$ cat src/rtl/fifo_wp_ctrl.sv
// Write-pointer controller for the packet FIFO: stores framed packets and publishes WP only on commit.
// Optional macro FIFO_WP_DROP_CNT_EN adds a saturating 16-bit dropped-packet counter (drop_cnt).
//
// Handshake: a beat is taken on every posedge where in_valid is high; in_ready is tied high
// because overflow is handled by dropping whole packets rather than by backpressure.
module fifo_wp_ctrl #(
  parameter int ADDR_W = 8,
  parameter int DATA_W = 64
) (
  input  logic              clk,
  input  logic              rst_n,
  input  logic              in_valid,
  output logic              in_ready,
  input  logic              in_first,
  input  logic              in_last,
  input  logic [DATA_W-1:0] in_data,
  input  logic [ADDR_W-1:0] RP,
  output logic              mem_we,
  output logic [ADDR_W-1:0] mem_addr,
  output logic [DATA_W-1:0] mem_wdata,
  output logic [ADDR_W-1:0] WP,
  output logic              full,
  output logic [ADDR_W-1:0] free_cnt,
  output logic              pkt_done,
  output logic              pkt_drop,
`ifdef FIFO_WP_DROP_CNT_EN
  output logic [15:0]       drop_cnt,
`endif
  output logic [1:0]        state_dbg
);

  typedef enum logic [1:0] {
    IDLE   = 2'd0,
    IN_PKT = 2'd1,
    DROP   = 2'd2
  } state_t;

  localparam logic [ADDR_W-1:0] ONE = ADDR_W'(1);

  state_t              state_q, state_d;
  logic [ADDR_W-1:0]   wp_work, wp_work_d;
  // End of the last committed packet; WP trails it by one cycle while a commit is in flight.
  logic [ADDR_W-1:0]   wp_base, wp_base_d;
  logic [ADDR_W-1:0]   commit_ptr, commit_ptr_d;
  logic                commit_pend, commit_d;
  logic                we_d, drop_d;
  logic [ADDR_W-1:0]   addr_d;
  logic [DATA_W-1:0]   wdata_d;
  logic                full_base;

  assign in_ready  = 1'b1;
  assign full      = ((wp_work + ONE) == RP);
  assign free_cnt  = RP - wp_work - ONE;
  assign full_base = ((wp_base + ONE) == RP);
  assign state_dbg = state_q;

  always_comb begin
    state_d      = state_q;
    wp_work_d    = wp_work;
    wp_base_d    = wp_base;
    commit_ptr_d = commit_ptr;
    commit_d     = 1'b0;
    we_d         = 1'b0;
    drop_d       = 1'b0;
    addr_d       = mem_addr;
    wdata_d      = mem_wdata;
    if (in_valid) begin
      if (in_first) begin
        // A first beat outside IDLE aborts whatever was in progress; restart from wp_base.
        drop_d = (state_q != IDLE);
        if (!full_base) begin
          we_d      = 1'b1;
          addr_d    = wp_base;
          wdata_d   = in_data;
          wp_work_d = wp_base + ONE;
          if (in_last) begin
            commit_d     = 1'b1;
            commit_ptr_d = wp_base + ONE;
            wp_base_d    = wp_base + ONE;
            state_d      = IDLE;
          end else begin
            state_d = IN_PKT;
          end
        end else begin
          wp_work_d = wp_base;
          if (in_last) begin
            drop_d  = 1'b1;
            state_d = IDLE;
          end else begin
            state_d = DROP;
          end
        end
      end else begin
        case (state_q)
          IN_PKT: begin
            if (!full) begin
              we_d      = 1'b1;
              addr_d    = wp_work;
              wdata_d   = in_data;
              wp_work_d = wp_work + ONE;
              if (in_last) begin
                commit_d     = 1'b1;
                commit_ptr_d = wp_work + ONE;
                wp_base_d    = wp_work + ONE;
                state_d      = IDLE;
              end
            end else begin
              wp_work_d = wp_base;
              if (in_last) begin
                drop_d  = 1'b1;
                state_d = IDLE;
              end else begin
                state_d = DROP;
              end
            end
          end
          DROP: begin
            if (in_last) begin
              drop_d  = 1'b1;
              state_d = IDLE;
            end
          end
          default: ;
        endcase
      end
    end
  end

  always_ff @(posedge clk) begin
    if (!rst_n) begin
      state_q     <= IDLE;
      wp_work     <= '0;
      wp_base     <= '0;
      WP          <= '0;
      commit_ptr  <= '0;
      commit_pend <= 1'b0;
      mem_we      <= 1'b0;
      mem_addr    <= '0;
      mem_wdata   <= '0;
      pkt_done    <= 1'b0;
      pkt_drop    <= 1'b0;
    end else begin
      state_q     <= state_d;
      wp_work     <= wp_work_d;
      wp_base     <= wp_base_d;
      commit_ptr  <= commit_ptr_d;
      commit_pend <= commit_d;
      mem_we      <= we_d;
      mem_addr    <= addr_d;
      mem_wdata   <= wdata_d;
      pkt_drop    <= drop_d;
      pkt_done    <= commit_pend;
      // Publish one cycle after the last RAM write so the reader never sees unwritten data.
      if (commit_pend) WP <= commit_ptr;
    end
  end

`ifdef FIFO_WP_DROP_CNT_EN
  always_ff @(posedge clk) begin
    if (!rst_n) begin
      drop_cnt <= 16'd0;
    end else if (pkt_drop && (drop_cnt != 16'hFFFF)) begin
      drop_cnt <= drop_cnt + 16'd1;
    end
  end
`endif

endmodule

$ cat config.mk
export PLATFORM = ihp-sg13g2
export DESIGN_NAME = fifo_wp_ctrl
export DESIGN_NICKNAME = d
export VERILOG_FILES = /design/src/rtl/fifo_wp_ctrl.sv
export SDC_FILE = /design/constraint.sdc
export NUM_CORES = 1
export LEC_CHECK = 0
export BUFFER_PORTS_ARGS = -buffer_cell sg13g2_buf_2
export CORE_MARGIN = 17
export CORE_UTILIZATION = 40
export CTS_CLUSTER_SIZE = 4
export DETAILED_ROUTE_END_ITERATION = 7
export GPL_TIMING_DRIVEN = 0
export HOLD_SLACK_MARGIN = 0.15
export PLACE_DENSITY = 0.68
export SYNTH_ARGS = -nofsm -noshare
export SYNTH_HDL_FRONTEND = slang
export SYNTH_SLANG_ARGS = --single-unit
$ cat constraint.sdc
create_clock -name clk -period 1.7 [get_ports clk]
set_input_delay 0 -clock clk [delete_from_list [all_inputs] [get_ports clk]]
set_output_delay 0 -clock clk [all_outputs]
set_load 0.01 [all_outputs]
# Yosys cells after proc, flatten, opt, wreduce, memory -nomap -nowiden
# Index checks and enable logic that the tools add are counted.
# totals
register_bits,102
input_bits,77
output_inout_bits,95
wordCells,67
# op_classes
add_sub_neg,4
n_eq_ne,6
n_mux,39
reduce_logical,8
# ops
op,count
64-bit 2-to-1 mux,4
8-bit 2-to-1 mux,14
8-bit by 1-bit adder with 8-bit output (second input constant),2
8-bit == test,2
1-bit 2-to-1 mux,14
2-bit 2-to-1 mux,5
8-bit by 1-bit subtractor with 8-bit output (second input constant),1
8-bit subtractor,1
2-bit AND reduction,3
5-bit AND reduction,1
2-bit != test (second input constant),2
2-bit one-hot mux with 2 select lines,1
4-bit AND reduction,1
2-bit nonzero test,2
3-bit nonzero test,1
2-bit by 1-bit == test with 1-bit output (second input constant),1
2-bit == test (second input constant),1
1-bit one-hot mux with 2 select lines,1

# Longest topological paths before layout
# Gate-level depths: netlist (run 1).
# depth
ltp_word,5
ltp_mapped,12
ltp_nobuf,7

# Worst setup path before layout (run 1)
# Ideal clock, no wire load.
# synth_timing
path_type,reg-to-reg
from,register wp_work[2]
to,register commit_ptr[4]
setup_ns,0.122
t_arrival_ns,1.541
required_ns,1.578
setup_slack_ns,0.037
path_stages_with_launch,11
n_path_buf,3
period_less_slack_ns,1.663
cell_sequence,dfrbpq_1 > buf_4 > nand4_1 > nor3_1 > mux2_1 > or4_1 > buf_4 > a22oi_1 > buf_4 > mux2_1 > nor2_1
# synth_between
elab_chain_len,5
elab_cells_between_ends,8
classes_between,add/sub (1); eq/ne (2); mux (4); reduce/logical (1)
# synth_rtl
item,line_no,text
"start, declared",41,"logic [ADDR_W-1:0] wp_work, wp_work_d;"
"start signal, assigned",144,wp_work <= wp_work_d;
8-bit by 1-bit adder with 8-bit output *,"52, 103",
branches (longest 4 deep; another with 8-bit == test),--,
"end signal, assigned",146,commit_ptr <= commit_ptr_d;
"end, declared",44,"logic [ADDR_W-1:0] commit_ptr, commit_ptr_d;"
# Mark *: on every way between the ends. The select of a mux whose other input is x is not followed.
# A chain may end at the register's enable or synchronous reset.

==> results by group, run 1 <==
Status
  – Status: complete, but fails checks
  – Failing checks: max-fanout violations, negative setup slack

Floorplanning
  – Die height: 201 um
  – Die Wd: 201 um
  – Tap cells: 0
  – Die ar.: 40500 sq um
  – Top-level port count: 172
  – Initial core utilization: 41.4%
  – Num rows: 43
  – Core Region: 27100 sq um

Power
  – Leakage: 761 nW
  – Power density cells: 364 nW/um^2
  – Comb pwr share: 13.2%
  – Pwr Total: 6.43 mW
  – Int Power: 5.24 mW
  – Switching Power: 1.20 mW
  – Clock share of power: 33.6%
  – Switching Share: 18.6%
  – Sequential power share: 53.3%
  – Peak VDD IR: 11.9 mV

Final layout
  – Share of layout cells above drive strength 1: 27.1%
  – Antenna cells: 0
  – Post-Route Utilization: 65.3%
  – FILL cells: 1288
  – Synth-to-Final Area Change: 57.8%
  – Nets: 1257
  – Most common cell after layout, fill and taps aside: buf_2
  – Commonest cells after routing, fill and taps aside: 185 x buf_2, 118 x buf_1, 103 x tiehi

Logic synthesis
  – Syn avg cell area: 16.0 sq um
  – Register area share after synthesis: 44.6%
  – Synth Instances: 701
  – Area fraction of the dominant cell type after synthesis: 44.6%
  – Prevailing post-synth register cell: dfrbpq_1
  – Yosys cell types: 35
  – Synth warn: 1
  – Cell Area, Synth: 11200 sq um
  – Synth area leaders: dfrbpq_1 45%, o21ai_1 8.3%, a21oi_1 7.6%, nand3_1 5.5%, buf_16 3.2%
  – Largest area contributor in the netlist: dfrbpq_1
  – Flops & latches, synth: 102

STA
  – Worst relative slew slack: 86.6%
  – Setup violations, final: 91
  – Fmax: 0.501 GHz
  – RSZ-0062 raised after global routing: yes
  – Max-fanout violation count: 1
  – Worst setup margin: -0.297 ns
  – Pins Over Slew Limit: 0
  – TNS Setup: -16.89 ns
  – Period minus WS final: 2.00 ns
  – Count of final hold-check violations: 0
  – Fin crit share: 117%
  – Clk_skew: 0.0116 ns
  – Worst-Margin Slew: 0.335 ns

Detailed routing
  – Via count of the routed design: 6868
  – Drt first-iter violations: 492
  – Drc violations: 0
  – Pre-Repair DR Iteration Count: 5
  – Post-DR vias/cell: 5.78
  – Final WL: 32100 um
  – Routed WL per cell: 27.0 um
  – Post-route ant nets: 0

Clock network
  – CTS Sinks: 102
  – CTS root buf: buf_8
  – CTS H-tree lvls: 4
  – Num CTS Buffers: 17
  – TritonCTS clock tree: done
  – Worst-Skew Late Latency: 0.30 ns
  – Max clock buf depth: 2
  – Worst-path clk slew: 0.03 ns

Critical path
  – Worst-path maximum fanout: 8
  – WP data required: 1.86 ns
  – CP Launch Type: register
  – Critical path type: reg2reg
  – Worst EP arrival: 2.15 ns
  – Critical Path Sink Type: register

Placed design
  – Placed wire-length estimate: 22600 um
  – Port Buffer Count: 166
  – Worst slack at placement: -1.41 ns
  – RePlAce Congestion: 0.544

Global route
  – GR Overflow Total: 0
  – Largest net degree at the start of global routing: 17
  – Global-route wire length before repair: 46200 um
  – Antenna violations before repair: 0
  – Total track usage: 10.1%
  – Vias in the first global route: 6707

Flow run
  – Max cap viols: 0

Min path
  – Hold Crit Class: in2reg
-- Yosys cell counts, types with 5 or more instances --
cell and count:
a21oi_1 94, a221oi_1 14, and2_1 6, buf_1 38, buf_16 8, buf_2 14
buf_4 16, dfrbpq_1 102, inv_1 18, mux2_1 17, nand2_1 35, nand2b_1 18
nand3_1 68, nand4_1 5, nor2_1 29, nor2b_1 19, nor3_1 18, nor3_2 7
nor4_1 10, o21ai_1 102, xnor2_1 24, xor2_1 7
-- worst max-delay path, stage by stage, from the launching register on --
cell and delay, ns:
dfrbpq_2 0.21, buf_16 0.08, buf_8 0.06, nand3_1 0.14
buf_1 0.13, o21ai_1 0.12, and4_1 0.25, or4_1 0.17
mux2_1 0.14, buf_8 0.11, buf_16 0.08, buf_16 0.06
buf_16 0.07, nand3_1 0.11, a21oi_1 0.13
-- per-stage QoR --
step                instances  hold slack, ns  cell area, sq um
floorplan                 803          0.0865             11900
global placement          969           0.175             13400
detailed placement       1028           0.178             13900
CTS                      1166           0.164             17100
global route             1188           0.192             17700
finish                   1188           0.202             17700
-- repair_timing --
action	4_1_cts	5_1_grt
resized for setup	123	67
pin swaps	112	61
hold buffers	68	0
hold endpoints to repair	73	0
setup endpoints to repair	98	94
setup buffers	51	33
-- kinds of logic (layout without fill, tap and decap cells) --
| group | count (synthesis) | count (layout) | synth area share (%) |
|---|---|---|---|
| AO/OA/AOI/OAI | 216 | 216 | 18.3 |
| multiplexers | 18 | 18 | 2.93 |
| AND/OR/NAND/NOR | 236 | 236 | 19.6 |
| XOR/XNOR | 31 | 31 | 4.02 |
| other | 1 | 103 | 0.0648 |
| buffers and inverters | 97 | 482 | 10.4 |
| flip-flops | 102 | 102 | 44.6 |
-- cell type report --
type                            instances  area (sq um)  share of cell area, %
Multi-Input combinational cell        501          5230                   29.6
Sequential cell                       102          5010                   28.3
Timing Repair Buffer                  369          4730                   26.7
Buffer                                 68          1050                   5.95
Clock buffer                           17           749                   4.24
Tie cell                              103           748                   4.23
Inverter                               18           105                  0.596
Clock inverter                         10          54.4                  0.308
-- path summary, 6_finish.rpt --
check | start | endpoint | slack, ns | depth (start not counted)
max | commit_ptr[2]$_SDFFE_PN0P_ | mem_wdata[25]$_SDFFE_PN0P_ | -0.30 | 14
min | in_first | commit_ptr[7]$_SDFFE_PN0P_ | 0.20 | 6
max reg2reg | commit_ptr[2]$_SDFFE_PN0P_ | mem_wdata[25]$_SDFFE_PN0P_ | -0.30 | 14
min reg2reg | mem_addr[3]$_SDFFE_PN0P_ | mem_addr[3]$_SDFFE_PN0P_ | 0.28 | 2
-- power by group through the flow --
| stage | Sequential [mW] | Clock [mW] | Combinational [mW] |
|---|---|---|---|
| 4_1_cts | 3.42 | 2.19 | 0.787 |
| 5_1_grt | 3.43 | 2.28 | 0.919 |
| 6_report | 3.43 | 2.16 | 0.848 |
| 3_5_place_dp | 3.45 | 0 | 0.649 |
| 3_3_place_gp | 3.45 | 0 | 0.618 |
| 2_1_floorplan | 3.46 | 0 | 0.359 |
-- state kept, by name (all words and copies together), names as in the netlist, 2 cells and up --
name,cells
mem_addr,8
wp_work,8
WP,8
state_dbg,2
mem_wdata,64
commit_ptr,8
-- routing by layer --
metal	GRT usage (%)	part of all wire (%)	wire (um)	vias to the layer above
Metal4	0.254	5.4	1740	6
Metal5	0	0.17	53	-
Metal1	-	-	-	3423
Metal2	26.1	54	17200	3144
Metal3	15.1	41	13100	295
(Power assumes the default switching activity.)
==> run 2, diff against run 1 <==
--- a/config.mk
+++ b/config.mk
@@ -6,6 +6,7 @@
 export NUM_CORES = 1
 export LEC_CHECK = 0
 export BUFFER_PORTS_ARGS = -buffer_cell sg13g2_buf_2
+export CORE_ASPECT_RATIO = 1.4
 export CORE_MARGIN = 17
 export CORE_UTILIZATION = 40
 export CTS_CLUSTER_SIZE = 4
==> run 2 against run 1 <==
The flow still finishes with violations (max-fanout violations, negative setup slack). Routed wire length rose by 0.48%. Combinational power fell by 2%. Core utilization fell by 1.9 points. Critical path type unchanged. Largest cell class unchanged. Highest routed layer is now Metal4.
==> results by group, run 2 (synthesized netlist as in run 1, its figures left out) <==
Status
  – Status: complete, but fails checks
  – Failing checks: max-fanout violations, negative setup slack

Placed design
  – Area after DPL: 13900 sq um
  – Placed wire-length estimate: 23400 um
  – Port Buffer Count: 166
  – # placed instances: 1030
  – RePlAce Congestion: 0.546
  – Worst slack at placement: -1.41 ns

Floorplanning
  – Tap cells: 0
  – Die Wd: 175 um
  – Core Region: 27100 sq um
  – Die ar.: 40700 sq um
  – Num rows: 51
  – Top-level port count: 172
  – Die height: 232 um
  – Initial core utilization: 41.3%

Final layout
  – Synth-to-Final Area Change: 53.6%
  – Antenna cells: 0
  – Finished Cell Area: 17200 sq um
  – Commonest cells after routing, fill and taps aside: 184 x buf_2, 103 x tiehi, 102 x o21ai_1
  – Number of flip-flops in the largest register: 64
  – Largest Register: mem_wdata
  – Share of layout cells above drive strength 1: 26.6%
  – Post-route insts no fill: 1151
  – Nets: 1220
  – FILL cells: 1339
  – Most common cell after layout, fill and taps aside: buf_2
  – Post-Route Utilization: 63.4%

Critical path
  – Levels on crit path: 14
  – Worst-path maximum fanout: 8
  – Peak per-stage delay on the critical path: 0.23 ns
  – Critical Path Sink Type: register
  – Worst reg-to-reg path cell count: 14
  – Kind of cell adding the most delay to the critical path: buffers and inverters
  – R2R Path Start: commit_ptr[5]$_SDFFE_PN0P_
  – Slowest-stage cell, CP: dfrbpq_1
  – Crit path launch: commit_ptr[5]$_SDFFE_PN0P_
  – Critical path type: reg2reg
  – Crit-path cells: buf_8 > buf_4 > nand3_1 > o21ai_1 > and4_1 > nor4_2 > buf_2 > mux2_2 > buf_16 > buf_16 > buf_16 > buf_16 > o21ai_1 > a21oi_2
  – Reg2reg setup slack: -0.28 ns
  – Worst EP arrival: 2.15 ns
  – CP Launch Type: register
  – WP buf/inv: 7
  – Most common cell on crit path: buf_16
  – WP data required: 1.87 ns

STA
  – Max-fanout violation count: 1
  – Period minus WS final: 1.98 ns
  – Fmax: 0.505 GHz
  – Worst relative slew slack: 85.4%
  – Clk_skew: 0.00890 ns
  – Worst-Margin Slew: 0.367 ns
  – Worst setup margin: -0.281 ns
  – Pins Over Slew Limit: 0
  – Count of final hold-check violations: 0
  – Fin crit share: 117%
  – RSZ-0062 raised after global routing: yes
  – TNS Setup: -16.60 ns
  – Setup violations, final: 88
  – WHS: 0.208 ns

Min path
  – Min-delay src: in_first
  – Hold Crit Class: in2reg
  – Hold Path Depth: 5

Flow run
  – Max cap viols: 0

Detailed routing
  – Drt first-iter violations: 528
  – Drc violations: 0
  – Pre-Repair DR Iteration Count: 4
  – Routed WL per cell: 28.0 um
  – Post-route ant nets: 0
  – Final WL: 32200 um
  – Routed Metal2 length: 18000 um
  – Metal4 WL: 1830 um
  – Post-DR vias/cell: 5.91
  – DR WL Metal3: 12400 um
  – Via count of the routed design: 6803

Clock network
  – CTS Sinks: 102
  – Worst-Skew Late Latency: 0.30 ns
  – CTS root buf: buf_8
  – CTS H-tree lvls: 4
  – Num CTS Buffers: 17
  – TritonCTS clock tree: done
  – Max clock buf depth: 2
  – Worst-path clk slew: 0.03 ns

Global route
  – Largest net degree at the start of global routing: 17
  – Total track usage: 10.3%
  – Antenna violations before repair: 0
  – Vias in the first global route: 6670
  – GR Overflow Total: 0
  – Global-route wire length before repair: 47600 um

Power
  – Peak VDD IR: 4.54 mV
  – Pwr Total: 6.43 mW
  – Power density cells: 374 nW/um^2
  – Leakage: 774 nW
[run 2: routing by layer]
layer	up-vias	GRT usage, %	share of wire, %
Metal1	3353	-	-
Metal2	3182	28.7	56
Metal3	268	14.0	39
Metal4	0	0.361	5.7
Metal5	-	0	0
[run 2: tightest hold or removal path: cells and delay by family]
| family | cells | cell delay (ns) |
|---|---|---|
| AOI/OAI and AO/OA | 2 | 0.16 |
| buffers and inverters | 2 | 0.20 |
| muxes | 1 | 0.10 |
[run 2: path summary, 6_finish.rpt]
kind                                end
max          mem_wdata[36]$_SDFFE_PN0P_
min reg2reg    mem_addr[4]$_SDFFE_PN0P_
max reg2reg  mem_wdata[36]$_SDFFE_PN0P_
min             wp_work[1]$_SDFFE_PN0P_
[run 2: layout make-up]
cell class,count,area (sq um),share of cell area [%]
clock buffer,17,749,4.36
tie,103,748,4.35
clock inverter,10,54.4,0.317
inverter,18,99.8,0.580
buffer,75,1250,7.29
timing repair buffer,325,4060,23.6
sequential,102,5000,29.1
multi-input combinational,501,5230,30.4
[run 2: timing repair]
item                                   4_1_cts  5_1_grt
resized for setup                           86       69
hold buffers                                68        0
pin swaps                                   52       92
setup endpoints to repair                   98       97
setup buffers                                5       26
endpoints found under the hold margin       72        0
[run 2: power breakdown]
part,switching [mW],total (mW),internal [mW]
Clock,0.752,2.18,1.43
Combinational,0.421,0.832,0.411
Sequential,0.0380,3.42,3.38
==> run 3, diff against run 2 <==
--- a/config.mk
+++ b/config.mk
@@ -13,7 +13,7 @@
 export DETAILED_ROUTE_END_ITERATION = 7
 export GPL_TIMING_DRIVEN = 0
 export HOLD_SLACK_MARGIN = 0.15
-export PLACE_DENSITY = 0.68
+export PLACE_DENSITY = 0.65
 export SYNTH_ARGS = -nofsm -noshare
 export SYNTH_HDL_FRONTEND = slang
 export SYNTH_SLANG_ARGS = --single-unit
==> run 3 against run 2 <==
The flow still finishes with violations (max-fanout violations, negative setup slack). Worst setup slack improved by 0.029 ns. Largest cell class is now multi-input gates. Critical path depth unchanged. Cell count decreased by 0.17%. Core utilization decreased by 0.62 points. Sequential share of layout area increased by 0.27 points. Design area decreased by 0.97%. Global-route usage decreased by 0.20 points. Clock power about the same.
==> results by group, run 3 (synthesized netlist as in run 1, its figures left out) <==
Critical path
  – WP data required: 1.86 ns
  – Critical path type: reg2reg
  – Worst EP arrival: 2.12 ns
  – CP Launch Type: register
  – Critical Path Sink Type: register
  – Worst-path maximum fanout: 8

STA
  – RSZ-0062 raised after global routing: yes
  – WHS: 0.234 ns
  – Pins Over Slew Limit: 0
  – Worst relative slew slack: 85.9%
  – Fin crit share: 115%
  – Period minus WS final: 1.95 ns
  – Setup violations, final: 90
  – Worst-Margin Slew: 0.353 ns
  – Clk_skew: 0.00695 ns
  – Worst setup margin: -0.253 ns
  – Max-fanout violation count: 1
  – Fmax: 0.512 GHz
  – Count of final hold-check violations: 0

Floorplanning
  – Tap cells: 0
  – Die Wd: 175 um
  – Core Region: 27100 sq um
  – Die ar.: 40700 sq um
  – Die height: 232 um
  – Initial core utilization: 41.3%
  – Top-level port count: 172
  – Num rows: 51

Min path
  – Hold Crit Class: in2reg

Final layout
  – Synth-to-Final Area Change: 52.1%
  – Largest Register: mem_wdata
  – Commonest cells after routing, fill and taps aside: 185 x buf_2, 103 x tiehi, 102 x o21ai_1
  – Finished Cell Area: 17000 sq um
  – Most common cell after layout, fill and taps aside: buf_2
  – Nets: 1218
  – Number of flip-flops in the largest register: 64
  – Share of layout cells above drive strength 1: 25.9%
  – Antenna cells: 0

Detailed routing
  – Pre-Repair DR Iteration Count: 5
  – Routed WL per cell: 26.9 um
  – Uppermost layer routed: Metal4
  – Routed Metal2 length: 17300 um
  – Drt first-iter violations: 590
  – DR WL Metal3: 11900 um
  – Post-route ant nets: 0
  – Final WL: 30900 um
  – Drc violations: 0
  – Post-DR vias/cell: 5.82
  – Via count of the routed design: 6688
  – Metal4 WL: 1710 um

Clock network
  – TritonCTS clock tree: done
  – Max clock buf depth: 2
  – CTS root buf: buf_8
  – Num CTS Buffers: 17
  – CTS Sinks: 102
  – Worst-path clk slew: 0.03 ns
  – Worst-Skew Late Latency: 0.30 ns
  – CTS H-tree lvls: 4

Global route
  – Antenna violations before repair: 0
  – GR Overflow Total: 0
  – Largest net degree at the start of global routing: 17
  – Vias in the first global route: 6703
  – Total track usage: 10.1%
  – Global-route wire length before repair: 46900 um

Placed design
  – Area after DPL: 13900 sq um
  – Placed wire-length estimate: 23300 um
  – Worst slack at placement: -1.43 ns
  – RePlAce Congestion: 0.557
  – Port Buffer Count: 166

Power
  – Leakage: 781 nW
  – Pwr Total: 6.40 mW
  – Peak VDD IR: 5.23 mV
  – Power density cells: 376 nW/um^2

Flow run
  – Max cap viols: 0

Status
  – Status: complete, but fails checks
  – Failing checks: max-fanout violations, negative setup slack
## run 3: cell types whose count changed in the layout (fill, tap and decap cells not counted), sizes merged
| cell | delta |
|---|---|
| buf | -2 |
## run 3: worst max-delay path: stages, from the launching register on
cell and delay, ns:
dfrbpq_2 0.20, buf_16 0.08, buf_16 0.06, and3_2 0.13, buf_8 0.08, buf_16 0.07
xnor2_1 0.06, a221oi_1 0.25, or4_1 0.23, mux2_1 0.14, buf_8 0.12, buf_8 0.09
buf_4 0.10, nand3_1 0.09, a21oi_1 0.10
## run 3: repair_timing
item                                   4_1_cts  5_1_grt
gates resized for setup                     85       54
hold buffers                                68        0
endpoints found under the hold margin       72        0
pin swaps                                   70       43
setup endpoints to repair                   98       96
setup buffers                                8       21
## run 3: layout make-up
class / instances / area, sq um
Buffer: 76 / 1190
Clock buffer: 17 / 749
Clock inverter: 10 / 54.4
Fill cell: 1375 / 10100
Inverter: 18 / 98.0
Multi-Input combinational cell: 501 / 5190
Sequential cell: 102 / 5000
Tie cell: 103 / 748
Timing Repair Buffer: 322 / 4000
## run 3: metrics by stage
| stage | util (%) | setup TNS [ns] | std cells |
|---|---|---|---|
| after floorplan | - | 0 | 803 |
| after CTS | 60.6 | -18.13 | 1131 |
| after global placement | 49.6 | -24.55 | 969 |
| final | 62.8 | -16.78 | 1149 |
| after detailed placement | 51.2 | -102.46 | 1030 |
| after global routing | 62.8 | -25.58 | 1149 |
## run 3: final timing paths
kind / start / slack, ns / depth (start not counted) / end
max reg2reg: commit_ptr[2]$_SDFFE_PN0P_ / -0.25 / 14 / mem_wdata[6]$_SDFFE_PN0P_
min: in_first / 0.23 / 6 / commit_ptr[7]$_SDFFE_PN0P_
min reg2reg: mem_addr[1]$_SDFFE_PN0P_ / 0.30 / 2 / mem_addr[1]$_SDFFE_PN0P_
max: commit_ptr[2]$_SDFFE_PN0P_ / -0.25 / 14 / mem_wdata[6]$_SDFFE_PN0P_
## run 3: where the power goes
group,total (mW),switching (mW),internal (mW)
sequential,3.42,0.0370,3.38
combinational,0.817,0.414,0.403
clock,2.16,0.732,1.43
## run 3: metal layers
layer / up-vias / GRT usage, %
Metal1: 3334 / -
Metal2: 3094 / 28.3
Metal3: 260 / 13.8
Metal4: 0 / 0.142
Metal5: - / 0
